The PDK used here is IHP SG13G2 with a modified .lib file: the timing, capacitance and power values were changed, while the .lef, .gds and wire RC files are unchanged. All results below are for the modified .lib, and differ from what the original PDK gives.

`config.mk`:
```
export PLATFORM = ihp-sg13g2
export DESIGN_NAME = adc_conv_sequencer_flat
export DESIGN_NICKNAME = d
export VERILOG_FILES = /design/src/rtl/adc_conv_sequencer_pkg.sv /design/src/rtl/adc_conv_sequencer_if.sv /design/src/rtl/adc_conv_sequencer_rate_timer.sv /design/src/rtl/adc_conv_sequencer.sv /design/src/flat_wrapper.sv
export SDC_FILE = /design/constraint.sdc
export NUM_CORES = 1
export LEC_CHECK = 0
export ABC_CLOCK_PERIOD_IN_PS = 1280
export BUFFER_PORTS_ARGS = -buffer_cell sg13g2_buf_1
export CORE_MARGIN = 24
export CORE_UTILIZATION = 50
export CTS_BUF_LIST = sg13g2_buf_4 sg13g2_buf_8 sg13g2_buf_16
export DETAILED_ROUTE_END_ITERATION = 7
export LIB_FILES = /design/modified/sg13g2_stdcell_typ_1p20V_25C.lib
export PLACE_DENSITY = 0.76
export SLEW_MARGIN = 0
export SYNTH_ARGS = -nofsm -noshare
export SYNTH_HDL_FRONTEND = slang
export SYNTH_SLANG_ARGS = --single-unit
```
`constraint.sdc`:
```
create_clock -name clk_100M -period 1.28 [get_ports clk_100M]
set_input_delay 0.192 -clock clk_100M [delete_from_list [all_inputs] [get_ports clk_100M]]
set_output_delay 0.192 -clock clk_100M [all_outputs]
set_load 0.02 [all_outputs]
```
`src/rtl/adc_conv_sequencer_pkg.sv`:
```
// Shared types and timing defaults for the ADC conversion sequencer.
package adc_conv_sequencer_pkg;

   typedef enum logic [2:0] {
      ST_IDLE     = 3'd0,
      ST_PWRUP    = 3'd1,
      ST_READY    = 3'd2,
      ST_CONV     = 3'd3,
      ST_WAIT_EOC = 3'd4,
      ST_RD_SETUP = 3'd5,
      ST_READ     = 3'd6,
      ST_RECOVER  = 3'd7
   } state_t;

   localparam int unsigned DEF_DW          = 8;
   localparam int unsigned DEF_PWRUP_CYC   = 1000;
   localparam int unsigned DEF_CONV_LOW    = 4;
   localparam int unsigned DEF_EOC_TO      = 255;
   localparam int unsigned DEF_RD_DELAY    = 2;
   localparam int unsigned DEF_RD_LOW      = 6;
   localparam int unsigned DEF_SAMPLE_AT   = 2;
   localparam int unsigned DEF_RECOVER_CYC = 3;

   // Phase counter width: enough bits to hold the longer of the two long phases.
   function automatic int unsigned cnt_width(input int unsigned a, input int unsigned b);
      int unsigned m;
      m = (a > b) ? a : b;
      return (m < 2) ? 1 : $clog2(m + 1);
   endfunction

endpackage

```
`src/rtl/adc_conv_sequencer_if.sv`:
```
// Sample output stream: registered data with valid/ready handshake.
interface adc_conv_sequencer_if #(parameter int unsigned DW = 8);
   logic [DW-1:0] data_out;
   logic          data_valid;
   logic          data_ready;

   modport master (output data_out, output data_valid, input data_ready);
   modport slave  (input data_out, input data_valid, output data_ready);
endinterface

```
`src/rtl/adc_conv_sequencer_rate_timer.sv`:
```
// Auto-conversion rate timer: counts 0..rate_div and pulses on wrap.
module adc_conv_sequencer_rate_timer (
   input  logic        clk_100M,
   input  logic        Reset,
   input  logic        en,
   input  logic        clear,
   input  logic [15:0] rate_div,
   output logic        tick
);

   logic [15:0] count;

   // Free-running count while enabled; clear forces a fresh period.
   always_ff @(posedge clk_100M or negedge Reset) begin
      if (!Reset) begin
         count <= '0;
         tick  <= 1'b0;
      end else if (clear) begin
         count <= '0;
         tick  <= 1'b0;
      end else if (en) begin
         if (count == rate_div) begin
            count <= '0;
            tick  <= 1'b1;
         end else begin
            count <= count + 16'd1;
            tick  <= 1'b0;
         end
      end else begin
         tick <= 1'b0;
      end
   end

endmodule

```
`src/rtl/adc_conv_sequencer.sv`:
```
// Conversion sequencer for a parallel ADC: power-up, CONVST, EOC wait,
// RD-strobed readback, recovery, and a valid/ready sample register.
//
// state       | meaning
// ------------+------------------------------------------------------
// IDLE        | ADC powered down, waiting for en
// PWRUP       | PD high, waiting PWRUP_CYC cycles for the ADC to settle
// READY       | waiting for a start or rate-timer trigger
// CONV        | CONVST low for CONV_LOW cycles
// WAIT_EOC    | waiting for synced EOC low, bounded by EOC_TO
// RD_SETUP    | RD_DELAY cycles before the read strobe
// READ        | RD low for RD_LOW cycles, data captured at SAMPLE_AT
// RECOVER     | RECOVER_CYC quiet cycles, then wait for EOC high
module adc_conv_sequencer
   import adc_conv_sequencer_pkg::*;
#(
   parameter int unsigned   DW          = DEF_DW,
   parameter int unsigned   PWRUP_CYC   = DEF_PWRUP_CYC,
   parameter int unsigned   CONV_LOW    = DEF_CONV_LOW,
   parameter int unsigned   EOC_TO      = DEF_EOC_TO,
   parameter int unsigned   RD_DELAY    = DEF_RD_DELAY,
   parameter int unsigned   RD_LOW      = DEF_RD_LOW,
   parameter int unsigned   SAMPLE_AT   = DEF_SAMPLE_AT,
   parameter int unsigned   RECOVER_CYC = DEF_RECOVER_CYC,
   parameter logic [DW-1:0] RST_VAL     = '0
)(
   input  logic                        clk_100M,
   input  logic                        Reset,
   input  logic                        en,
   input  logic                        start,
   input  logic                        auto_mode,
   input  logic [15:0]                 rate_div,
   input  logic                        clr_err,
   input  logic                        EOC_18,
   input  logic [DW-1:0]               DB_in,
   output logic                        CONVST_18,
   output logic                        RD_18,
   output logic                        PD_18,
   output logic                        busy,
   output logic                        timeout_err,
   output logic                        overrun,
   output logic                        trig_miss,
   adc_conv_sequencer_if.master        smp
);

   localparam int unsigned CW = cnt_width(PWRUP_CYC, EOC_TO);

   // Counter reload values: a phase of N cycles loads N-1 and ends at zero.
   localparam logic [CW-1:0] L_PWRUP = CW'(PWRUP_CYC - 1);
   localparam logic [CW-1:0] L_CONV  = CW'(CONV_LOW - 1);
   localparam logic [CW-1:0] L_EOC   = CW'(EOC_TO - 1);
   localparam logic [CW-1:0] L_RDDLY = CW'((RD_DELAY == 0) ? 0 : RD_DELAY - 1);
   localparam logic [CW-1:0] L_RDLOW = CW'(RD_LOW - 1);
   localparam logic [CW-1:0] L_SMP   = CW'(RD_LOW - 1 - SAMPLE_AT);
   localparam logic [CW-1:0] L_REC   = CW'(RECOVER_CYC - 1);
   localparam logic [CW-1:0] ONE     = CW'(1);

   state_t        state, state_nxt;
   logic [CW-1:0] cnt, cnt_nxt;
   logic          eoc_meta, eoc_sync;
   logic          tick, trig;
   logic          capture, publish, set_to, set_ovr, set_miss;
   logic [DW-1:0] shadow, pub_data;

   adc_conv_sequencer_rate_timer u_rate_timer (
      .clk_100M (clk_100M),
      .Reset    (Reset),
      .en       (auto_mode & PD_18),
      .clear    (~auto_mode),
      .rate_div (rate_div),
      .tick     (tick)
   );

   // Two-flop synchroniser for the asynchronous active-low EOC pin.
   always_ff @(posedge clk_100M or negedge Reset) begin
      if (!Reset) begin
         eoc_meta <= 1'b1;
         eoc_sync <= 1'b1;
      end else begin
         eoc_meta <= EOC_18;
         eoc_sync <= eoc_meta;
      end
   end

   // FSM state and phase counter registers.
   always_ff @(posedge clk_100M or negedge Reset) begin
      if (!Reset) begin
         state <= ST_IDLE;
         cnt   <= '0;
      end else begin
         state <= state_nxt;
         cnt   <= cnt_nxt;
      end
   end

   // Next-state, phase counter and per-cycle event decode.
   always_comb begin
      state_nxt = state;
      cnt_nxt   = cnt;
      capture   = 1'b0;
      publish   = 1'b0;
      set_to    = 1'b0;
      trig      = auto_mode ? tick : start;
      case (state)
         ST_IDLE: begin
            if (en) begin
               state_nxt = ST_PWRUP;
               cnt_nxt   = L_PWRUP;
            end
         end
         ST_PWRUP: begin
            if (cnt == '0) state_nxt = ST_READY;
            else           cnt_nxt   = cnt - ONE;
         end
         ST_READY: begin
            if (trig) begin
               state_nxt = ST_CONV;
               cnt_nxt   = L_CONV;
            end
         end
         ST_CONV: begin
            if (cnt == '0) begin
               state_nxt = ST_WAIT_EOC;
               cnt_nxt   = L_EOC;
            end else begin
               cnt_nxt = cnt - ONE;
            end
         end
         ST_WAIT_EOC: begin
            if (!eoc_sync) begin
               if (RD_DELAY == 0) begin
                  state_nxt = ST_READ;
                  cnt_nxt   = L_RDLOW;
               end else begin
                  state_nxt = ST_RD_SETUP;
                  cnt_nxt   = L_RDDLY;
               end
            end else if (cnt == '0) begin
               set_to    = 1'b1;
               state_nxt = ST_RECOVER;
               cnt_nxt   = L_REC;
            end else begin
               cnt_nxt = cnt - ONE;
            end
         end
         ST_RD_SETUP: begin
            if (cnt == '0) begin
               state_nxt = ST_READ;
               cnt_nxt   = L_RDLOW;
            end else begin
               cnt_nxt = cnt - ONE;
            end
         end
         ST_READ: begin
            capture = (cnt == L_SMP);
            if (cnt == '0) begin
               publish   = 1'b1;
               state_nxt = ST_RECOVER;
               cnt_nxt   = L_REC;
            end else begin
               cnt_nxt = cnt - ONE;
            end
         end
         ST_RECOVER: begin
            if (cnt != '0)    cnt_nxt   = cnt - ONE;
            else if (eoc_sync) state_nxt = ST_READY;
         end
         default: state_nxt = ST_IDLE;
      endcase
      // Disable wins from any state and throws away the in-flight sample.
      if (!en) begin
         state_nxt = ST_IDLE;
         cnt_nxt   = '0;
         capture   = 1'b0;
         publish   = 1'b0;
         set_to    = 1'b0;
      end
   end

   // When sampling on the last RD-low cycle, the shadow is being loaded on the same edge.
   assign pub_data = capture ? DB_in : shadow;
   assign set_ovr  = publish & smp.data_valid & ~smp.data_ready;
   assign set_miss = auto_mode & tick & (state != ST_READY);

   // ADC pin and status outputs, registered from the next state.
   always_ff @(posedge clk_100M or negedge Reset) begin
      if (!Reset) begin
         CONVST_18 <= 1'b1;
         RD_18     <= 1'b1;
         PD_18     <= 1'b0;
         busy      <= 1'b0;
      end else begin
         CONVST_18 <= (state_nxt != ST_CONV);
         RD_18     <= (state_nxt != ST_READ);
         PD_18     <= (state_nxt != ST_IDLE);
         busy      <= (state_nxt inside {ST_CONV, ST_WAIT_EOC, ST_RD_SETUP, ST_READ, ST_RECOVER});
      end
   end

   // Shadow capture and the valid/ready output register; newest sample wins.
   always_ff @(posedge clk_100M or negedge Reset) begin
      if (!Reset) begin
         shadow         <= RST_VAL;
         smp.data_out   <= RST_VAL;
         smp.data_valid <= 1'b0;
      end else begin
         if (capture) shadow <= DB_in;
         if (publish) begin
            smp.data_out   <= pub_data;
            smp.data_valid <= 1'b1;
         end else if (smp.data_valid && smp.data_ready) begin
            smp.data_valid <= 1'b0;
         end
      end
   end

   // Sticky error flags; clr_err beats a same-cycle set.
   always_ff @(posedge clk_100M or negedge Reset) begin
      if (!Reset) begin
         timeout_err <= 1'b0;
         overrun     <= 1'b0;
         trig_miss   <= 1'b0;
      end else if (clr_err) begin
         timeout_err <= 1'b0;
         overrun     <= 1'b0;
         trig_miss   <= 1'b0;
      end else begin
         if (set_to)   timeout_err <= 1'b1;
         if (set_ovr)  overrun     <= 1'b1;
         if (set_miss) trig_miss   <= 1'b1;
      end
   end

endmodule

```
`src/flat_wrapper.sv`:
```
// flat-port wrapper written by rule: the top's interface ports become plain ports
module adc_conv_sequencer_flat import adc_conv_sequencer_pkg::*;
#(
   parameter int unsigned   DW          = DEF_DW,
   parameter int unsigned   PWRUP_CYC   = DEF_PWRUP_CYC,
   parameter int unsigned   CONV_LOW    = DEF_CONV_LOW,
   parameter int unsigned   EOC_TO      = DEF_EOC_TO,
   parameter int unsigned   RD_DELAY    = DEF_RD_DELAY,
   parameter int unsigned   RD_LOW      = DEF_RD_LOW,
   parameter int unsigned   SAMPLE_AT   = DEF_SAMPLE_AT,
   parameter int unsigned   RECOVER_CYC = DEF_RECOVER_CYC,
   parameter logic [DW-1:0] RST_VAL     = '0
)
  (clk_100M, Reset, en, start, auto_mode, rate_div, clr_err, EOC_18, DB_in, CONVST_18, RD_18, PD_18, busy, timeout_err, overrun, trig_miss, smp_data_out, smp_data_valid, smp_data_ready);
  adc_conv_sequencer_if #(.DW(DW)) smp_i ();
  input  logic clk_100M;
  input  logic Reset;
  input  logic en;
  input  logic start;
  input  logic auto_mode;
  input  logic [15:0] rate_div;
  input  logic clr_err;
  input  logic EOC_18;
  input  logic [DW-1:0] DB_in;
  output logic CONVST_18;
  output logic RD_18;
  output logic PD_18;
  output logic busy;
  output logic timeout_err;
  output logic overrun;
  output logic trig_miss;
  output wire logic [$bits(smp_i.data_out)-1:0] smp_data_out;
  output wire logic [$bits(smp_i.data_valid)-1:0] smp_data_valid;
  input wire logic [$bits(smp_i.data_ready)-1:0] smp_data_ready;
  assign smp_data_out = smp_i.data_out;
  assign smp_data_valid = smp_i.data_valid;
  assign smp_i.data_ready = smp_data_ready;
  adc_conv_sequencer #(.DW(DW), .PWRUP_CYC(PWRUP_CYC), .CONV_LOW(CONV_LOW), .EOC_TO(EOC_TO), .RD_DELAY(RD_DELAY), .RD_LOW(RD_LOW), .SAMPLE_AT(SAMPLE_AT), .RECOVER_CYC(RECOVER_CYC), .RST_VAL(RST_VAL)) u_core (.clk_100M(clk_100M), .Reset(Reset), .en(en), .start(start), .auto_mode(auto_mode), .rate_div(rate_div), .clr_err(clr_err), .EOC_18(EOC_18), .DB_in(DB_in), .CONVST_18(CONVST_18), .RD_18(RD_18), .PD_18(PD_18), .busy(busy), .timeout_err(timeout_err), .overrun(overrun), .trig_miss(trig_miss), .smp(smp_i));
endmodule
```
`ihp-sg13g2_excerpts/config.mk`:
```
# Some lines of ihp-sg13g2/config.mk
# The design's config.mk overrides what is set with ?=.
export DONT_USE_CELLS += \
sg13g2_lgcp_1 \
sg13g2_sighold \
sg13g2_slgcp_1 \
sg13g2_dfrbp_2
export MIN_ROUTING_LAYER    ?= Metal2
export MAX_ROUTING_LAYER    ?= Metal5
```
`ihp-sg13g2_excerpts/tech.lef`:
```
# Some lines of ihp-sg13g2/lef/sg13g2_tech.lef
LAYER Metal2
  TYPE ROUTING ;
  DIRECTION VERTICAL ;
  PITCH 0.48 ;
  WIDTH 0.20 ;
END Metal2
LAYER Metal3
  TYPE ROUTING ;
  DIRECTION HORIZONTAL ;
  PITCH 0.42 ;
  WIDTH 0.20 ;
END Metal3
LAYER Metal4
  TYPE ROUTING ;
  DIRECTION VERTICAL ;
  PITCH 0.48 ;
  WIDTH 0.20 ;
END Metal4
LAYER Metal5
  TYPE ROUTING ;
  DIRECTION HORIZONTAL ;
  PITCH 0.42 ;
  WIDTH 0.20 ;
END Metal5
# Some lines of ihp-sg13g2/lef/sg13g2_stdcell.lef
SITE CoreSite
  CLASS CORE ;
  SIZE 0.48 BY 3.78 ;
END CoreSite
```
`ihp-sg13g2_excerpts/setRC.tcl`:
```
# Some lines of ihp-sg13g2/setRC.tcl
# Resistance in kohm and capacitance in pF, per um of wire. Final timing uses extracted values instead.
set_layer_rc -layer Metal2 -resistance 2.53519E-03 -capacitance 1.69121E-04
set_layer_rc -layer Metal3 -resistance 1.54329E-03 -capacitance 1.82832E-04
set_layer_rc -layer Metal4 -resistance 6.31424E-04 -capacitance 1.66454E-04
set_layer_rc -layer Metal5 -resistance 6.84051E-04 -capacitance 8.57431E-05
set_wire_rc -signal -resistance 2.07259E-03 -capacitance 1.73072E-04
set_wire_rc -clock -resistance 2.48603E-03 -capacitance 1.44812E-04
```
`ihp-sg13g2_excerpts/modified/cells.lib`:
```
/* modified .lib (not the original values) */
/* An excerpt, not the whole library; the values are the modified ones that the flow read. It holds,
   for a selection of cell families, the type with the most instances after synthesis of run 1. Some
   cells of the worst setup path after synthesis of run 1 are included. Delay tables are given for
   some arcs of that path, cut to the rows and columns near its slews and loads. Of an arc's
   conditions, only those that set its delay on the path are kept. Further tables are examples, with
   their first few index points only. Other cells, attributes and tables are omitted. */
/* /design/modified/sg13g2_stdcell_typ_1p20V_25C.lib (modified) */
library (sg13g2_stdcell_typ_1p20V_25C) {
  delay_model : table_lookup;
  capacitive_load_unit (1,pf);
  leakage_power_unit : "1pW";
  time_unit : "1ns";
  voltage_unit : "1V";
  nom_voltage : 1.2;
  power_lut_template (POWER_7x7ds1) {
    variable_1 : input_transition_time;
    variable_2 : total_output_net_capacitance;
  }
  lu_table_template (TIMING_DELAY_7x7ds1) {
    variable_1 : input_net_transition;
    variable_2 : total_output_net_capacitance;
  }
  power_lut_template (passive_POWER_7x1ds1) {
    variable_1 : input_transition_time;
  }
  cell (sg13g2_a21o_1) {
    area : 12.7008;
    pin (X) {
      direction : "output";
      function : "((A1*A2)+B1)";
      max_capacitance : 0.3;
      timing () {
        related_pin : "B1";
        timing_sense : positive_unate;
        timing_type : combinational;
        when : "(A1 * !A2)";
        cell_fall (TIMING_DELAY_7x7ds1) {
          index_1 ("0.0186, 0.0966, 0.174");
          index_2 ("0.001, 0.0234, 0.039");
          values ( \
            "0.0703094, 0.120707, 0.148747", \
            "0.095589, 0.146277, 0.174565", \
            "0.114003, 0.165876, 0.194314" \
          );
        }
      }
    }
    pin (A1) {
      direction : "input";
      capacitance : 0.00225559;
    }
    pin (A2) {
      direction : "input";
      capacitance : 0.00233009;
    }
    pin (B1) {
      direction : "input";
      capacitance : 0.00218425;
    }
  }
  cell (sg13g2_a21oi_1) {
    area : 9.072;
    cell_leakage_power : 103.029;
    pin (Y) {
      direction : "output";
      function : "!((A1*A2)+B1)";
      max_capacitance : 0.3;
    }
    pin (A1) {
      direction : "input";
      capacitance : 0.00250155;
    }
    pin (A2) {
      direction : "input";
      capacitance : 0.00253108;
    }
    pin (B1) {
      direction : "input";
      capacitance : 0.00238898;
    }
  }
  cell (sg13g2_and2_1) {
    area : 9.072;
    cell_leakage_power : 83.9421;
    pin (X) {
      direction : "output";
      function : "(A*B)";
      max_capacitance : 0.3;
      timing () {
        related_pin : "B";
        timing_sense : positive_unate;
        timing_type : combinational;
        cell_rise (TIMING_DELAY_7x7ds1) {
          index_1 ("0.0966, 0.174");
          index_2 ("0.001, 0.0234");
          values ( \
            "0.107889, 0.181699", \
            "0.130232, 0.205311" \
          );
        }
      }
    }
    pin (A) {
      direction : "input";
      capacitance : 0.00274596;
    }
    pin (B) {
      direction : "input";
      capacitance : 0.00273901;
    }
  }
  cell (sg13g2_buf_1) {
    area : 7.2576;
    cell_leakage_power : 61.7775;
    pin (X) {
      direction : "output";
      function : "A";
      max_capacitance : 0.3;
    }
    pin (A) {
      direction : "input";
      capacitance : 0.00224076;
    }
  }
  cell (sg13g2_buf_4) {
    area : 14.5152;
    pin (X) {
      direction : "output";
      function : "A";
      max_capacitance : 1.2;
      timing () {
        related_pin : "A";
        timing_sense : positive_unate;
        timing_type : combinational;
        cell_fall (TIMING_DELAY_7x7ds1) {
          index_1 ("0.0186, 0.0966");
          index_2 ("0.001, 0.0936, 0.156");
          values ( \
            "0.069938, 0.141844, 0.181506", \
            "0.111827, 0.184862, 0.2247" \
          );
        }
      }
    }
    pin (A) {
      direction : "input";
      capacitance : 0.00366513;
    }
  }
  cell (sg13g2_dfrbpq_1) {
    area : 48.9888;
    cell_leakage_power : 408.413;
    pin (Q) {
      direction : "output";
      function : "IQ";
      max_capacitance : 0.3;
      timing () {
        related_pin : "CLK";
        timing_sense : non_unate;
        timing_type : rising_edge;
        cell_fall (TIMING_DELAY_7x7ds1) {
          index_1 ("0.0186, 0.0966, 0.174");
          index_2 ("0.001, 0.0234");
          values ( \
            "0.114171, 0.154747", \
            "0.142002, 0.182671", \
            "0.160711, 0.201359" \
          );
        }
      }
    }
    pin (CLK) {
      direction : "input";
      capacitance : 0.00216035;
      internal_power () {
        rise_power (passive_POWER_7x1ds1) {
          index_1 ("0.0186, 0.0966");
          values ( \
            "0.00839557, 0.00810198" \
          );
        }
      }
    }
    pin (D) {
      direction : "input";
      capacitance : 0.0011073;
    }
    pin (RESET_B) {
      direction : "input";
      capacitance : 0.00396759;
    }
    ff (IQ,IQN) {
      clear : "RESET_B'";
      clocked_on : "CLK";
      next_state : "D";
    }
  }
  cell (sg13g2_inv_1) {
    area : 5.4432;
    cell_leakage_power : 61.7431;
    pin (Y) {
      direction : "output";
      function : "!(A)";
      max_capacitance : 0.3;
      timing () {
        related_pin : "A";
        timing_sense : negative_unate;
        timing_type : combinational;
        cell_rise (TIMING_DELAY_7x7ds1) {
          index_1 ("0.0186, 0.0966");
          index_2 ("0.001, 0.0234");
          values ( \
            "0.0152179, 0.0628237", \
            "0.0294767, 0.0942605" \
          );
        }
      }
    }
    pin (A) {
      direction : "input";
      capacitance : 0.00249468;
    }
  }
  cell (sg13g2_mux2_1) {
    area : 18.144;
    cell_leakage_power : 278.363;
    pin (X) {
      direction : "output";
      function : "(!S*A0)+(S*A1)";
      max_capacitance : 0.3;
      timing () {
        related_pin : "A0";
        timing_sense : positive_unate;
        timing_type : combinational;
        cell_rise (TIMING_DELAY_7x7ds1) {
          index_1 ("0.0186, 0.0966");
          index_2 ("0.001, 0.0234, 0.039");
          values ( \
            "0.0489904, 0.092782, 0.120308", \
            "0.0710123, 0.11501, 0.142596" \
          );
        }
      }
      internal_power () {
        related_pin : "S";
        rise_power (POWER_7x7ds1) {
          index_1 ("0.0186, 0.0966");
          index_2 ("0.001, 0.0234");
          values ( \
            "0.00698911, 0.00728217", \
            "0.00691878, 0.00719698" \
          );
        }
      }
    }
    pin (A0) {
      direction : "input";
      capacitance : 0.00278055;
    }
    pin (A1) {
      direction : "input";
      capacitance : 0.00288461;
    }
    pin (S) {
      direction : "input";
      capacitance : 0.00505031;
    }
  }
  cell (sg13g2_nand2_1) {
    area : 7.2576;
    cell_leakage_power : 50.3723;
    pin (Y) {
      direction : "output";
      function : "!(A*B)";
      max_capacitance : 0.3;
    }
    pin (A) {
      direction : "input";
      capacitance : 0.00259734;
    }
    pin (B) {
      direction : "input";
      capacitance : 0.00268031;
    }
  }
  cell (sg13g2_nand3b_1) {
    area : 12.7008;
    pin (Y) {
      direction : "output";
      function : "!(!A_N*B*C)";
      max_capacitance : 0.3;
      timing () {
        related_pin : "C";
        timing_sense : negative_unate;
        timing_type : combinational;
        cell_fall (TIMING_DELAY_7x7ds1) {
          index_1 ("0.0966, 0.174, 0.3294");
          index_2 ("0.001, 0.0234");
          values ( \
            "0.0622118, 0.165674", \
            "0.0744089, 0.18471", \
            "0.091434, 0.217449" \
          );
        }
      }
    }
    pin (A_N) {
      direction : "input";
      capacitance : 0.0020003;
    }
    pin (B) {
      direction : "input";
      capacitance : 0.00267578;
    }
    pin (C) {
      direction : "input";
      capacitance : 0.00269086;
    }
  }
  cell (sg13g2_nor2_1) {
    area : 7.2576;
    cell_leakage_power : 46.4372;
    pin (Y) {
      direction : "output";
      function : "!(A+B)";
      max_capacitance : 0.3;
    }
    pin (A) {
      direction : "input";
      capacitance : 0.00282783;
    }
    pin (B) {
      direction : "input";
      capacitance : 0.00271473;
    }
  }
  cell (sg13g2_nor4_2) {
    area : 21.7728;
    pin (Y) {
      direction : "output";
      function : "!(A+B+C+D)";
      max_capacitance : 0.6;
      timing () {
        related_pin : "C";
        timing_sense : negative_unate;
        timing_type : combinational;
        cell_rise (TIMING_DELAY_7x7ds1) {
          index_1 ("0.0186, 0.0966");
          index_2 ("0.001, 0.0468");
          values ( \
            "0.0631278, 0.252889", \
            "0.0794639, 0.270914" \
          );
        }
      }
    }
    pin (A) {
      direction : "input";
      capacitance : 0.00535576;
    }
    pin (B) {
      direction : "input";
      capacitance : 0.00531696;
    }
    pin (C) {
      direction : "input";
      capacitance : 0.00527502;
    }
    pin (D) {
      direction : "input";
      capacitance : 0.00514659;
    }
  }
  cell (sg13g2_o21ai_1) {
    area : 9.072;
    cell_leakage_power : 102.578;
    pin (Y) {
      direction : "output";
      function : "!((A1+A2)*B1)";
      max_capacitance : 0.3;
      timing () {
        related_pin : "A1";
        timing_sense : negative_unate;
        timing_type : combinational;
        cell_rise (TIMING_DELAY_7x7ds1) {
          index_1 ("0.0186, 0.0966");
          index_2 ("0.001, 0.0234");
          values ( \
            "0.0581521, 0.194555", \
            "0.082953, 0.222748" \
          );
        }
      }
    }
    pin (A1) {
      direction : "input";
      capacitance : 0.00387728;
    }
    pin (A2) {
      direction : "input";
      capacitance : 0.00384169;
    }
    pin (B1) {
      direction : "input";
      capacitance : 0.00369107;
    }
  }
  cell (sg13g2_or2_1) {
    area : 9.072;
    cell_leakage_power : 89.6181;
    pin (X) {
      direction : "output";
      function : "(A+B)";
      max_capacitance : 0.3;
      timing () {
        related_pin : "A";
        timing_sense : positive_unate;
        timing_type : combinational;
        cell_rise (TIMING_DELAY_7x7ds1) {
          index_1 ("0.0186, 0.0966, 0.174");
          index_2 ("0.001, 0.0234");
          values ( \
            "0.043966, 0.095426", \
            "0.0729537, 0.124822", \
            "0.0916477, 0.144194" \
          );
        }
      }
    }
    pin (A) {
      direction : "input";
      capacitance : 0.00190094;
    }
    pin (B) {
      direction : "input";
      capacitance : 0.00176878;
    }
  }
  cell (sg13g2_xnor2_1) {
    area : 14.5152;
    cell_leakage_power : 183.081;
    pin (Y) {
      direction : "output";
      function : "!(A^B)";
      max_capacitance : 0.3;
      timing () {
        related_pin : "A";
        timing_sense : non_unate;
        timing_type : combinational;
        cell_rise (TIMING_DELAY_7x7ds1) {
          index_1 ("0.0186, 0.0966, 0.174");
          index_2 ("0.001, 0.0234, 0.039");
          values ( \
            "0.041341, 0.141675, 0.210024", \
            "0.0622727, 0.166123, 0.234748", \
            "0.0752759, 0.187239, 0.256457" \
          );
        }
      }
      internal_power () {
        related_pin : "B";
        rise_power (POWER_7x7ds1) {
          index_1 ("0.0186, 0.0966, 0.174");
          index_2 ("0.001, 0.0234, 0.039");
          values ( \
            "0.00811375, 0.00808003, 0.00789595", \
            "0.00776982, 0.00793062, 0.00789155", \
            "0.00777551, 0.00794484, 0.00788875" \
          );
        }
      }
    }
    pin (A) {
      direction : "input";
      capacitance : 0.00550935;
    }
    pin (B) {
      direction : "input";
      capacitance : 0.00498654;
    }
  }
}
```
# results with the modified .lib
==> After elaboration in Yosys (flattened, before gate mapping) <==
Cells that the tools add are included.
Widths: inputs -> output; s select.
{ "totals": {"regBits": 56, "in_bits": 32, "out_inout_bits": 16, "elab_cells": 99} }
{ "op_classes": {"n_addsub": 2, "eq_ne": 21, "n_mux": 43, "bitwise_logic": 6, "n_reduce_logical": 11} }
{ "ops": {"columns": ["operator", "n"], "rows": [
  ["$mux 10", 8],
  ["$pmux 10 s8", 1],
  ["$mux 16", 3],
  ["$mux 3", 9],
  ["$eq 3x3->1 const B", 8],
  ["$pmux 3 s8", 1],
  ["$mux 1", 20],
  ["$add 16x1->16 const B", 1],
  ["$eq 16x16->1", 1],
  ["$ne 3x2->1 const B", 4],
  ["$eq 10x2->1 const B", 1],
  ["$logic_not 10->1", 1],
  ["$reduce_bool 10->1", 1],
  ["$sub 10x1->10 const B", 1],
  ["$eq 3x2->1 const B", 3],
  ["$mux 8", 1],
  ["$reduce_bool 2->1", 4],
  ["$ne 3x3->1 const B", 2],
  ["$and 1x1->1", 5],
  ["$reduce_bool 5->1", 1],
  ["$eq 3x1->1 const B", 1],
  ["$logic_not 3->1", 1],
  ["$reduce_and 3->1", 1],
  ["$reduce_bool 3->1", 1],
  ["other kinds (3)", 3]
]} }

==> Longest topological paths before layout <==
Gate-level depths: netlist of run 1.
{ "depth": {"word_depth": 8, "ltp_mapped": 8, "depth_no_buf": 6} }

==> Cells and area by module <==
From an unflattened synthesis of run 1, not the netlist that was laid out.
{ "unflattened": {"hier_cells": 330, "hier_area_um2": 5550.2} }
{ "modules_own_cells": {"columns": ["module", "instances", "cells_each", "area_per_inst_um2", "seq_area_each_um2"], "rows": [
  ["adc_conv_sequencer", 1, 180, 3402.0, 1910.6],
  ["adc_conv_sequencer_rate_timer", 1, 150, 2148.2, 832.8]
]} }

==> Worst setup path before layout of run 1 <==
Ideal clock, no wire load.
{ "synth_path": {"kind": "reg2reg", "start": "register u_core.cnt[0]", "end": "register u_core.cnt[8]", "setup_ps": 86, "arrival_time_ps": 911, "required_time_ps": 1194, "setup_slack_ps": 283, "stages_incl_launch_ff": 9, "path_buffers": 2, "synth_period_minus_slack_ps": 997, "path_cell_list": "dfrbpq_1 buf_4 nor4_2 nand3b_1 o21ai_1 and2_1 buf_8 a21oi_1 a21o_1"} }
{ "synth_between": {"elab_chain_len": 5, "elab_cells_between_ends": 14, "classes_between": "add/sub (1); eq/ne (2); mux (8); reduce/logical (3)"} }
{ "synth_rtl": {"columns": ["item", "line", "source"], "rows": [
  ["from (decl)", "adc_conv_sequencer.sv:59", "logic [CW-1:0] cnt, cnt_nxt;"],
  ["from (signal assigned)", "adc_conv_sequencer.sv:92", "cnt <= cnt_nxt;"],
  ["$sub 10x1->10 / $logic_not 10->1 (equally long branches)", null, null],
  ["$mux 10", "adc_conv_sequencer.sv:138, adc_conv_sequencer.sv:156", null],
  ["$mux 10", "adc_conv_sequencer.sv:130", "if (!eoc_sync) begin"],
  ["$pmux 10 s8", "adc_conv_sequencer.sv:104", "case (state)"],
  ["$mux 10", "adc_conv_sequencer.sv:171", "if (!en) begin"]
]} }
Several ways; a longest one is shown, not always the timed one. The select of a mux whose other input is x is not followed.
A chain may end at the register's enable or synchronous reset.

==> Worst setup path after layout of run 1 <==
{ "layout_path": {"start": "register u_core.cnt[4]", "end": "register u_core.smp.data_out[6] (netlist name)"} }
{ "layout_between": {"elab_chain_len": 4, "elab_cells_between_ends": 8, "classes_between": "eq/ne (1); mux (6); reduce/logical (1)"} }
{ "layout_rtl": {"columns": ["item", "line"], "rows": [
  ["$eq 10x2->1 / $logic_not 10->1 (equally long branches)", "adc_conv_sequencer.sv:155, adc_conv_sequencer.sv:156"],
  ["$mux 1, on equally long branches", "adc_conv_sequencer.sv:104, adc_conv_sequencer.sv:156"],
  ["$mux 1, on equally long branches", "adc_conv_sequencer.sv:171, adc_conv_sequencer.sv:104"],
  ["$mux 8 / $mux 1 (equally long branches)", "adc_conv_sequencer.sv:181, adc_conv_sequencer.sv:171"]
]} }
Several ways; a longest one is shown, not always the timed one.

==> Cells and area after synthesis of run 1, for the excerpt's cell types <==
{ "synth_cells_by_type": {"columns": ["cell_type", "n", "area_um2"], "rows": [
  ["dfrbpq_1", 56, 2743.4],
  ["nor2_1", 33, 239.5],
  ["nand2_1", 21, 152.4],
  ["o21ai_1", 20, 181.4],
  ["xnor2_1", 19, 275.8],
  ["a21oi_1", 19, 172.4],
  ["mux2_1", 17, 308.4],
  ["inv_1", 17, 92.5],
  ["buf_1", 7, 50.8],
  ["nand3b_1", 4, 50.8],
  ["and2_1", 4, 36.3],
  ["nor4_2", 2, 43.5],
  ["buf_4", 2, 29.0],
  ["a21o_1", 2, 25.4],
  ["or2_1", 1, 9.1],
  ["other types (15)", 86, 888.8],
  ["total", 310, 5299.6]
]} }

==> Cell delays on the worst setup path before layout of run 1 <==
Ideal clock, no wire load.
{ "synth_path_start": {"kind": "reg2reg", "launch_clk_at_ns": 0.0000} }
{ "synth_path_arcs": {"columns": ["cell_type", "arc", "edges", "input_transition_ns", "load_cap_pF", "arc_delay_ns", "out_arrival_ns"], "rows": [
  ["dfrbpq_1", "CLK -> Q", "rise -> fall", 0.0000, 0.0035, 0.1121, 0.1121],
  ["buf_4", "A -> X", "fall -> fall", 0.0160, 0.0287, 0.0901, 0.2021],
  ["nor4_2", "C -> Y", "fall -> rise", 0.0408, 0.0194, 0.1442, 0.3463],
  ["nand3b_1", "C -> Y", "rise -> fall", 0.1536, 0.0064, 0.0974, 0.4438],
  ["o21ai_1", "A1 -> Y", "fall -> rise", 0.0691, 0.0109, 0.1356, 0.5794],
  ["and2_1", "B -> X", "rise -> rise", 0.1271, 0.0086, 0.1420, 0.7213],
  ["buf_8", "A -> X", "rise -> rise", 0.0547, 0.0238, 0.0922, 0.8136],
  ["a21oi_1", "B1 -> Y", "rise -> fall", 0.0302, 0.0021, 0.0221, 0.8356],
  ["a21o_1", "B1 -> X", "fall -> fall", 0.0333, 0.0011, 0.0753, 0.9110]
]} }
{ "synth_path_end": {"arrival_time_ns": 0.9110, "required_time_ns": 1.1936, "setup_slack_ns": 0.2826} }

# results with the modified .lib
==> flow_metrics.py, run 1 <==
metrics = {
    "timing": {
        "fmax_mhz": 893,
        "setup_tns_ns": 0,
        "period_share": 0.874,
        "whs_ns": 0.0638,
        "finalMaxSlewViolations": 0,
        "period_needed_ns": 1.12,
        "finalSetupViolations": 0,
        "clock_skew_ns": 0.00693,
        "timing.slew.headroom": 0.914,
        "report.final.hold_viol_count": 0,
        "tightest_slew_ns": 0.217,
        "rsz0062_at_grt": "false",
        "drv_fanout": 0,
    },
    "global_routing": {
        "antenna_found_initial": 0,
        "grt_pass1_wl_um": 14500,
        "grt_max_degree": 9,
        "track_usage": 0.0565,
        "grt_pass1_vias": 2371,
        "gr-total-overflow": 0,
    },
    "cts": {
        "cts_tree": "built",
        "cts-buffers-inserted": 9,
        "cts-root-buf": "buf_4",
        "insertion_delay_ns": 0.26,
        "cts_setup_buffers": 0,
        "clock-sinks": 56,
        "cts.clk_slew.worst_paths_ns": 0.05,
        "cts_resized": 0,
        "h-tree-depth": 3,
        "clk_path_buf_depth": 2,
    },
    "synthesis": {
        "synth_most_common_cell": "dfrbpq_1",
        "synth-seq-cells": 56,
        "syn_area_per_cell_um2": 17.1,
        "syn_nets": 342,
        "synth.area.top_cells": "dfrbpq_1 (52%), mux2_1 (5.8%), xnor2_1 (5.2%)",
        "synth_area_leader_cell": "dfrbpq_1",
        "yosysWarnings": 1,
        "synthCells": 310,
        "yosysSeqAreaShare": 0.518,
        "synth-main-ff-cell": "dfrbpq_1",
        "syn_area_um2": 5300,
        "synth_top_area_share": 0.518,
        "yosysUniqueCellTypes": 30,
        "ys_top_cells_by_count": "dfrbpq_1 (56), nor2_1 (33), nand2_1 (21), o21ai_1 (20)",
    },
    "routing": {
        "post_drt_wl_per_cell_um": 24.5,
        "metal4WireLength_um": 223,
        "drtIter0Drc": 214,
        "wl_metal2_um": 5040,
        "drc": 0,
        "ant_nets": 0,
        "wl_metal3_um": 3980,
        "first_pass_iters": 4,
        "drt_wl_total_um": 9260,
        "highest_layer": "Metal5",
        "avgViaCountPerCell": 6.29,
        "num_vias": 2379,
    },
    "cells_and_area": {
        "fill_cells": 546,
        "nets": 412,
        "drive_gt1_frac": 0.0529,
        "antennaDiodeCount": 0,
        "synthToLayoutAreaGrowth_pct": 10.6,
        "fin_cells": 378,
        "fin_area_um2": 5860,
    },
    "flow_run": {
        "maxCapViolCount": 0,
    },
    "pwr": {
        "ir_drop_uv": 7440,
        "p_leak_nw": 306,
        "powerDensity_nw_per_um2": 444,
        "finalPower_mw": 2.60,
    },
    "worst_hold_path": {
        "hold_depth": 2,
        "hp-class": "input pin to register",
        "hp-start": "clr_err",
        "whs_endpoint": "u_core.overrun",
    },
    "worst_setup_path": {
        "reg2reg_from": "u_core.cnt[4]",
        "arrival_ns": 1.29,
        "cpPeakStageDelay_ns": 0.26,
        "cp_cell_sequence": "nor3_1, and3_2, and2_1, buf_8, mux2_1",
        "reg2regPathDepth": 5,
        "crit_type": "register to register",
        "path_max_fanout": 6,
        "reg2reg_slack_ns": 0.16,
        "cp-end-kind": "register",
        "crit_path_start_kind": "register",
        "slowest_stage": "and3_2",
        "reg2reg_to": "u_core.smp.data_out[6]",
        "cp.required_ns": 1.46,
    },
    "placement": {
        "placed_cell_area_um2": 5710,
        "port_buffers": 47,
        "place_congestion": 0.482,
        "place_inst": 368,
        "dpl.hpwl_um": 7300,
    },
    "die": {
        "initial_core_util": 0.525,
        "core-area_um2": 10100,
        "num_io_pins": 48,
        "rows": 26,
        "dieArea_um2": 22800,
        "fp.dieH_um": 151,
        "die_w_um": 151,
        "nWellTaps": 0,
    },
    "status": {
        "status": "finished, final reports clean",
    },
}
final cells by class:
class	count	area, um2	share of cell area
Clock buffer	9	131	0.0223
Timing Repair Buffer	71	552	0.0941
Sequential cell	56	2740	0.468
Multi-Input combinational cell	225	2340	0.400
Inverter	17	92.5	0.0158
worst max path at each step:
stage                        startpoint                       endpoint  slack (ns)  depth (start not counted)
after global routing      u_core.cnt[4]         u_core.smp.data_out[3]        0.05                          5
after CTS                 u_core.cnt[4]         u_core.smp.data_out[6]        0.16                          5
after floorplan           u_core.cnt[0]                  u_core.cnt[8]        0.28                          8
final                     u_core.cnt[4]         u_core.smp.data_out[6]        0.16                          5
after global placement     rate_div[14]   u_core.u_rate_timer.count[9]        0.15                          8
after detailed placement   rate_div[12]  u_core.u_rate_timer.count[12]        0.13                          8
sequential cells by signal, summed over array words and instances (netlist names), 3 cells and up:
name,cells
u_core.smp.data_out,8
u_core.u_rate_timer.count,16
u_core.cnt,10
u_core.shadow,8
u_core.state,3
report_power, final:
part | internal, mW | switching (mW)
Sequential | 1.82 | 0.0298
Combinational | 0.0732 | 0.109
Clock | 0.268 | 0.298
Total | 2.16 | 0.436
metrics by stage:
stage,worst slack (ns),utilization
after detailed placement,0.132,0.566
final,0.161,0.581
after global placement,0.154,0.566
after CTS,0.162,0.579
after global routing,0.0544,0.581
after floorplan,0.283,-
critical path: cells and delay by family, from the launching register on:
family | cells | cell delay, ns
buffers and inverters | 1 | 0.14
and+or+nand+nor | 3 | 0.66
DFF | 1 | 0.16
muxes | 1 | 0.10
cell families (layout without fill, tap and decap cells):
logic type,count (synthesis),after routing,share of synthesized area
XOR/XNOR,22,22,0.0603
AND/OR/NAND/NOR,138,138,0.237
multiplexers,17,17,0.0582
buffers and inverters,29,97,0.0404
AO/OA/AOI/OAI,48,48,0.0866
flip-flops,56,56,0.518
routing by layer:
| metal | vias to the layer above | global-route usage |
|---|---|---|
| Metal1 | 1263 | - |
| Metal5 | - | 0 |
| Metal4 | 2 | 0 |
| Metal2 | 1072 | 0.148 |
| Metal3 | 42 | 0.0852 |
cell usage in the layout, fill, tap and decap left out, types with 6 or more instances in the layout:
| cell | count |
|---|---|
| buf_1 | 63 |
| dfrbpq_1 | 56 |
| nor2_1 | 33 |
| nand2_1 | 21 |
| o21ai_1 | 20 |
| nand3_1 | 19 |
| a21oi_1 | 19 |
| xnor2_1 | 19 |
| inv_1 | 17 |
| mux2_1 | 17 |
| nand4_1 | 16 |
| nor3_1 | 15 |
| buf_4 | 9 |
| nand2b_1 | 8 |
| nor2b_1 | 6 |
| a22oi_1 | 6 |
| buf_2 | 6 |
what timing repair did:
| action | CTS | global route |
|---|---|---|
| setup endpoints to repair | 0 | 0 |
| hold buffers | 0 | 1 |
| endpoints found under the hold margin | 0 | 1 |
(Power assumes the default switching activity.)
==> run 2, diff against run 1 <==
- REMOVE_ABC_BUFFERS: unset -> 1
# results with the modified .lib
==> run 2 against run 1 <==
  * Non-clock buffer count rose by 4
  * Clock skew rose by 0.0021 ns
  * Sequential cell count unchanged
  * Clock power rose by 3%
  * Core utilization rose by 0.43 points
  * Via count grew 3.5%
  * Total power is 0.82% higher
  * Critical path depth did not move
  * Cell area grew 0.74%
  * Die area is the same
  * Sequential power barely moved
  * Fmax is 2.3% higher
==> flow_metrics.py, run 2 (synthesis results as in run 1) <==
metrics = {
    "status": {
        "status": "finished, final reports clean",
    },
    "worst_hold_path": {
        "hold_depth": 2,
        "hp-start": "clr_err",
        "whs_endpoint": "u_core.overrun",
        "hp-class": "input pin to register",
    },
    "cts": {
        "cts_tree": "built",
        "clock-sinks": 56,
        "cts-root-buf": "buf_4",
        "insertion_delay_ns": 0.27,
        "cts-buffers-inserted": 9,
        "cts_setup_buffers": 0,
        "cts.clk_slew.worst_paths_ns": 0.05,
        "h-tree-depth": 3,
        "ctsHoldBuffers": 0,
        "cts_resized": 0,
        "clk_path_buf_depth": 2,
    },
    "pwr": {
        "finalPower_mw": 2.62,
        "ir_drop_uv": 4350,
        "powerDensity_nw_per_um2": 444,
        "p_leak_nw": 305,
    },
    "worst_setup_path": {
        "arrival_ns": 1.27,
        "reg2reg_slack_ns": 0.19,
        "cp_cell_sequence": "nor3_1, and3_2, and2_1, buf_8, mux2_1",
        "reg2regPathDepth": 5,
        "cp-end-kind": "register",
        "cp.required_ns": 1.46,
        "crit_type": "register to register",
        "slowest_stage": "and3_2",
        "crit_path_start_kind": "register",
        "path_max_fanout": 6,
        "reg2reg_to": "u_core.smp.data_out[4]",
        "reg2reg_from": "u_core.cnt[4]",
        "cpPeakStageDelay_ns": 0.24,
    },
    "die": {
        "core-area_um2": 10100,
        "num_io_pins": 48,
        "rows": 26,
        "fp.dieH_um": 151,
        "initial_core_util": 0.525,
        "nWellTaps": 0,
        "dieArea_um2": 22800,
        "die_w_um": 151,
    },
    "cells_and_area": {
        "regMostFlops": "u_core.u_rate_timer.count",
        "fill_cells": 538,
        "drive_gt1_frac": 0.0524,
        "layout.cells.most_common": "buf_1",
        "largest_reg_flops": 16,
        "final_cell_mix": "buf_1 (67), dfrbpq_1 (56), nor2_1 (33), nand2_1 (21), o21ai_1 (20)",
        "fin_util": 0.585,
        "antennaDiodeCount": 0,
        "nets": 416,
        "synthToLayoutAreaGrowth_pct": 11.4,
        "top_regs": "u_core.u_rate_timer.count (16), u_core.cnt (10)",
    },
    "routing": {
        "num_vias": 2462,
        "drt_wl_total_um": 9680,
        "wl_metal3_um": 4150,
        "drc": 0,
        "post_drt_wl_per_cell_um": 25.3,
        "wl_metal2_um": 5220,
        "first_pass_iters": 4,
        "ant_nets": 0,
        "avgViaCountPerCell": 6.45,
        "drtIter0Drc": 184,
        "metal4WireLength_um": 311,
    },
    "timing": {
        "drv_fanout": 0,
        "finalMaxSlewViolations": 0,
        "timing.slew.headroom": 0.912,
        "finalSetupViolations": 0,
        "setup_tns_ns": 0,
        "period_share": 0.855,
        "report.final.hold_viol_count": 0,
        "fmax_mhz": 914,
        "tightest_slew_ns": 0.220,
        "clock_skew_ns": 0.00905,
        "period_needed_ns": 1.09,
        "rsz0062_at_grt": "false",
    },
    "placement": {
        "dpl.hpwl_um": 7500,
        "port_buffers": 47,
        "place_congestion": 0.498,
    },
    "global_routing": {
        "grt_pass1_wl_um": 15400,
        "antenna_found_initial": 0,
        "track_usage": 0.0598,
        "grt_max_degree": 9,
        "gr-total-overflow": 0,
        "grt_pass1_vias": 2498,
    },
    "flow_run": {
        "maxCapViolCount": 0,
    },
}
-- run 2: cell count changes in the layout (fill, tap and decap cells not counted) --
| cell | delta |
|---|---|
| buf_1 | +4 |
| buf_8 | +1 |
| buf_2 | -1 |
-- run 2: power breakdown --
group	internal, mW	total, mW	switching [mW]
logic	0.0771	0.189	0.112
clock network	0.268	0.581	0.313
registers	1.82	1.85	0.0298
-- run 2: metrics by stage --
stage | std cells | setup WS [ns] | hold WS (ns) | instance area [um2]
3_3_place_gp | 372 | 0.233 | 0.136 | 5760
6_report | 382 | 0.186 | 0.0683 | 5900
5_1_grt | 382 | 0.106 | 0.0469 | 5900
2_1_floorplan | 298 | 0.305 | 0.134 | 5180
3_5_place_dp | 372 | 0.207 | 0.135 | 5760
4_1_cts | 381 | 0.189 | 0.00717 | 5890
-- run 2: how the worst max path moves through the flow --
stage                                         endpoint       startpoint  slack (ns)  cells after the start
after floorplan           u_core.u_rate_timer.count[0]      rate_div[1]        0.30                      6
after global routing                     u_core.cnt[7]    u_core.cnt[0]        0.11                      7
after detailed placement        u_core.smp.data_out[0]    u_core.cnt[4]        0.21                      5
after CTS                       u_core.smp.data_out[0]    u_core.cnt[4]        0.19                      5
after global placement          u_core.smp.data_out[5]  u_core.state[2]        0.23                      7
final                           u_core.smp.data_out[4]    u_core.cnt[4]        0.19                      5
-- run 2: worst max-delay path, delay by kind of cell, from the launching register on --
| family | cells | cell delay [ns] |
|---|---|---|
| mux | 1 | 0.10 |
| buf+inv | 1 | 0.14 |
| simple gates | 3 | 0.62 |
| flops | 1 | 0.15 |
-- run 2: final cells by class --
type	count	area (um2)	area share
flip-flops and latches	56	2740	0.465
multi-input cells	225	2340	0.397
repair buffers	75	595	0.101
clock buffers	9	131	0.0221
inverters	17	92.5	0.0157
-- run 2: per-layer routing --
metal,track usage,vias up,share of wire
Metal2,0.155,1125,0.54
Metal3,0.0899,60,0.43
Metal4,0.00246,0,0.032
Metal1,-,1277,-
Metal5,0,-,0
==> run 3, diff against run 2 <==
- SYNTH_HIERARCHICAL: unset -> 1
# results with the modified .lib
==> run 3 against run 2 <==
  * Clock skew rose by 0.0011 ns
  * Via count rose by 4.3%
  * Clock power barely moved
  * Count of clock-buffer cells in the layout did not move
==> flow_metrics.py, run 3 <==
metrics = {
    "placement": {
        "dpl.hpwl_um": 7670,
        "placed_cell_area_um2": 5960,
        "place_ws_ns": 0.116,
        "place_congestion": 0.531,
        "port_buffers": 47,
        "place_inst": 398,
    },
    "pwr": {
        "ir_drop_uv": 3070,
        "p_clk_frac": 0.217,
        "powerDensity_nw_per_um2": 436,
        "p_switching_mw": 0.479,
        "swShare": 0.180,
        "combPwrFrac": 0.083,
        "p_leak_nw": 332,
        "intPower_mw": 2.19,
        "p_seq_frac": 0.700,
    },
    "synthesis": {
        "ys_top_cells_by_count": "dfrbpq_1 (56), nand2_1 (32), nand3_1 (27), o21ai_1 (23)",
        "syn_area_per_cell_um2": 16.8,
        "synth-seq-cells": 56,
        "synth_most_common_cell": "dfrbpq_1",
        "synth.area.top_cells": "dfrbpq_1 (49%), mux2_1 (5.9%), xor2_1 (4.4%)",
        "yosysUniqueCellTypes": 32,
        "yosysWarnings": 5,
        "syn_area_um2": 5550,
        "synth-main-ff-cell": "dfrbpq_1",
        "synth_top_area_share": 0.494,
        "synthCells": 330,
        "synth_area_leader_cell": "dfrbpq_1",
        "yosysSeqAreaShare": 0.494,
    },
    "worst_hold_path": {
        "hp-class": "input pin to register",
    },
    "cts": {
        "clock-sinks": 56,
        "cts_tree": "built",
        "h-tree-depth": 3,
        "cts-buffers-inserted": 9,
        "cts.clk_slew.worst_paths_ns": 0.05,
        "insertion_delay_ns": 0.27,
        "cts_setup_buffers": 0,
        "clk_path_buf_depth": 2,
        "cts-root-buf": "buf_4",
    },
    "die": {
        "core-area_um2": 10700,
        "initial_core_util": 0.517,
        "dieArea_um2": 23500,
        "fp.dieH_um": 153,
        "nWellTaps": 0,
        "rows": 27,
        "die_w_um": 153,
        "num_io_pins": 48,
    },
    "routing": {
        "first_pass_iters": 4,
        "drt_wl_total_um": 9760,
        "ant_nets": 0,
        "post_drt_wl_per_cell_um": 23.9,
        "avgViaCountPerCell": 6.29,
        "num_vias": 2568,
        "drtIter0Drc": 190,
        "drc": 0,
    },
    "cells_and_area": {
        "final_cell_mix": "buf_1 (72), dfrbpq_1 (56), nand2_1 (32), nand3_1 (27), o21ai_1 (23)",
        "fin_cells": 408,
        "regMostFlops": "u_core/u_rate_timer/count",
        "nets": 442,
        "fin_area_um2": 6110,
        "synthToLayoutAreaGrowth_pct": 10.1,
        "layout.cells.most_common": "buf_1",
        "drive_gt1_frac": 0.0539,
        "largest_reg_flops": 16,
        "antennaDiodeCount": 0,
        "fill_cells": 602,
        "top_regs": "u_core/u_rate_timer/count (16), u_core/cnt (10)",
    },
    "global_routing": {
        "grt_max_degree": 9,
        "grt_pass1_wl_um": 16300,
        "grt_pass1_vias": 2626,
        "antenna_found_initial": 0,
        "track_usage": 0.0596,
        "gr-total-overflow": 0,
    },
    "timing": {
        "drv_fanout": 0,
        "period_needed_ns": 1.11,
        "finalMaxSlewViolations": 0,
        "finalSetupViolations": 0,
        "clock_skew_ns": 0.0102,
        "fmax_mhz": 899,
        "period_share": 0.869,
        "whs_ns": 0.0800,
        "report.final.hold_viol_count": 0,
        "rsz0062_at_grt": "false",
        "worst_slack_ns": 0.167,
        "timing.slew.headroom": 0.881,
        "tightest_slew_ns": 0.297,
        "setup_tns_ns": 0,
    },
    "worst_setup_path": {
        "slowest_stage": "and2_1",
        "path_max_fanout": 6,
        "cp-end-kind": "register",
        "crit_type": "register to register",
        "arrival_ns": 1.29,
        "crit_path_frequent_cell": "o21ai_1",
        "cpPeakStageDelay_ns": 0.20,
        "path_buf_inv": 1,
        "crit_family": "simple AND/OR/NAND/NOR gates",
        "cp_cell_sequence": "nor4_2, nand3_1, o21ai_1, and2_1, buf_2, nand2b_1, o21ai_1",
        "cp.required_ns": 1.46,
        "crit_path_start_kind": "register",
    },
    "status": {
        "status": "finished, final reports clean",
    },
    "flow_run": {
        "maxCapViolCount": 0,
    },
}
==> run 3: cell count changes after synthesis, sizes merged, moves of 3 or more <==
cell,change
o21ai,+3
or4,+3
inv,+4
xnor2,-17
and2,+6
nand2,+11
nor2,-12
nand3,+8
a22oi,-6
nor4,+4
nand4,+3
xor2,+14
==> run 3: cell type report <==
class	count	area (um2)	area share
flip-flops and latches	56	2740	0.449
multi-input cells	241	2500	0.409
repair buffers	81	622	0.102
clock buffers	9	131	0.0214
inverters	21	116	0.0190
==> run 3: per-layer routing <==
layer | part of all wire | global-route usage | routed length (um) | vias up
Metal1 | - | - | - | 1369
Metal2 | 0.49 | 0.147 | 4830 | 1116
Metal3 | 0.46 | 0.0967 | 4510 | 81
Metal4 | 0.041 | 0 | 400 | 2
Metal5 | 0.0026 | 0 | 25 | -
==> run 3: cell families after synthesis <==
group	count (synthesis)	synth area share
AO/OA/AOI/OAI	46	0.0778
XOR/XNOR	19	0.0497
buffers and inverters	33	0.0556
flip-flops	56	0.494
multiplexers	18	0.0588
AND/OR/NAND/NOR	158	0.264
==> run 3: power groups by stage <==
stage	Clock (mW)	Sequential, mW	Combinational, mW
detailed placement	0	1.89	0.218
floorplan	0	1.89	0.118
global route	0.668	1.87	0.252
finish	0.578	1.87	0.221
global placement	0	1.89	0.213
CTS	0.608	1.86	0.219
==> run 3: worst paths after layout <==
kind | cells past startpoint | to | startpoint | slack [ns]
max in group asynchronous | 3 | u_core/shadow[5] | Reset | 0.66
min reg2reg | 0 | u_core/eoc_sync | u_core/eoc_meta | 0.15
max reg2reg | 7 | u_core/cnt[3] | u_core/cnt[2] | 0.17
min | 2 | u_core/shadow[6] | DB_in[6] | 0.08
max | 7 | u_core/cnt[3] | u_core/cnt[2] | 0.17
min in group asynchronous | 1 | u_core/cnt[7] | Reset | 0.23
==> run 3: what timing repair did <==
| item | CTS | global route |
|---|---|---|
| endpoints found under the hold margin | 0 | 1 |
| hold buffers | 0 | 1 |
| resized for setup | 0 | 0 |
==> run 3: per-stage QoR <==
stage               utilization  power, mW
floorplan                     -       2.00
global placement          0.556       2.10
detailed placement        0.556       2.11
CTS                       0.568       2.69
global route              0.570       2.79
finish                    0.570       2.66
==> run 3: worst register-to-register path, delay by kind of cell, from the launching register on <==
kind / cells / stage delay (ns)
buffers and inverters: 1 / 0.17
and+or+nand+nor: 4 / 0.55
AOI/OAI and AO/OA: 2 / 0.17
DFF: 1 / 0.16
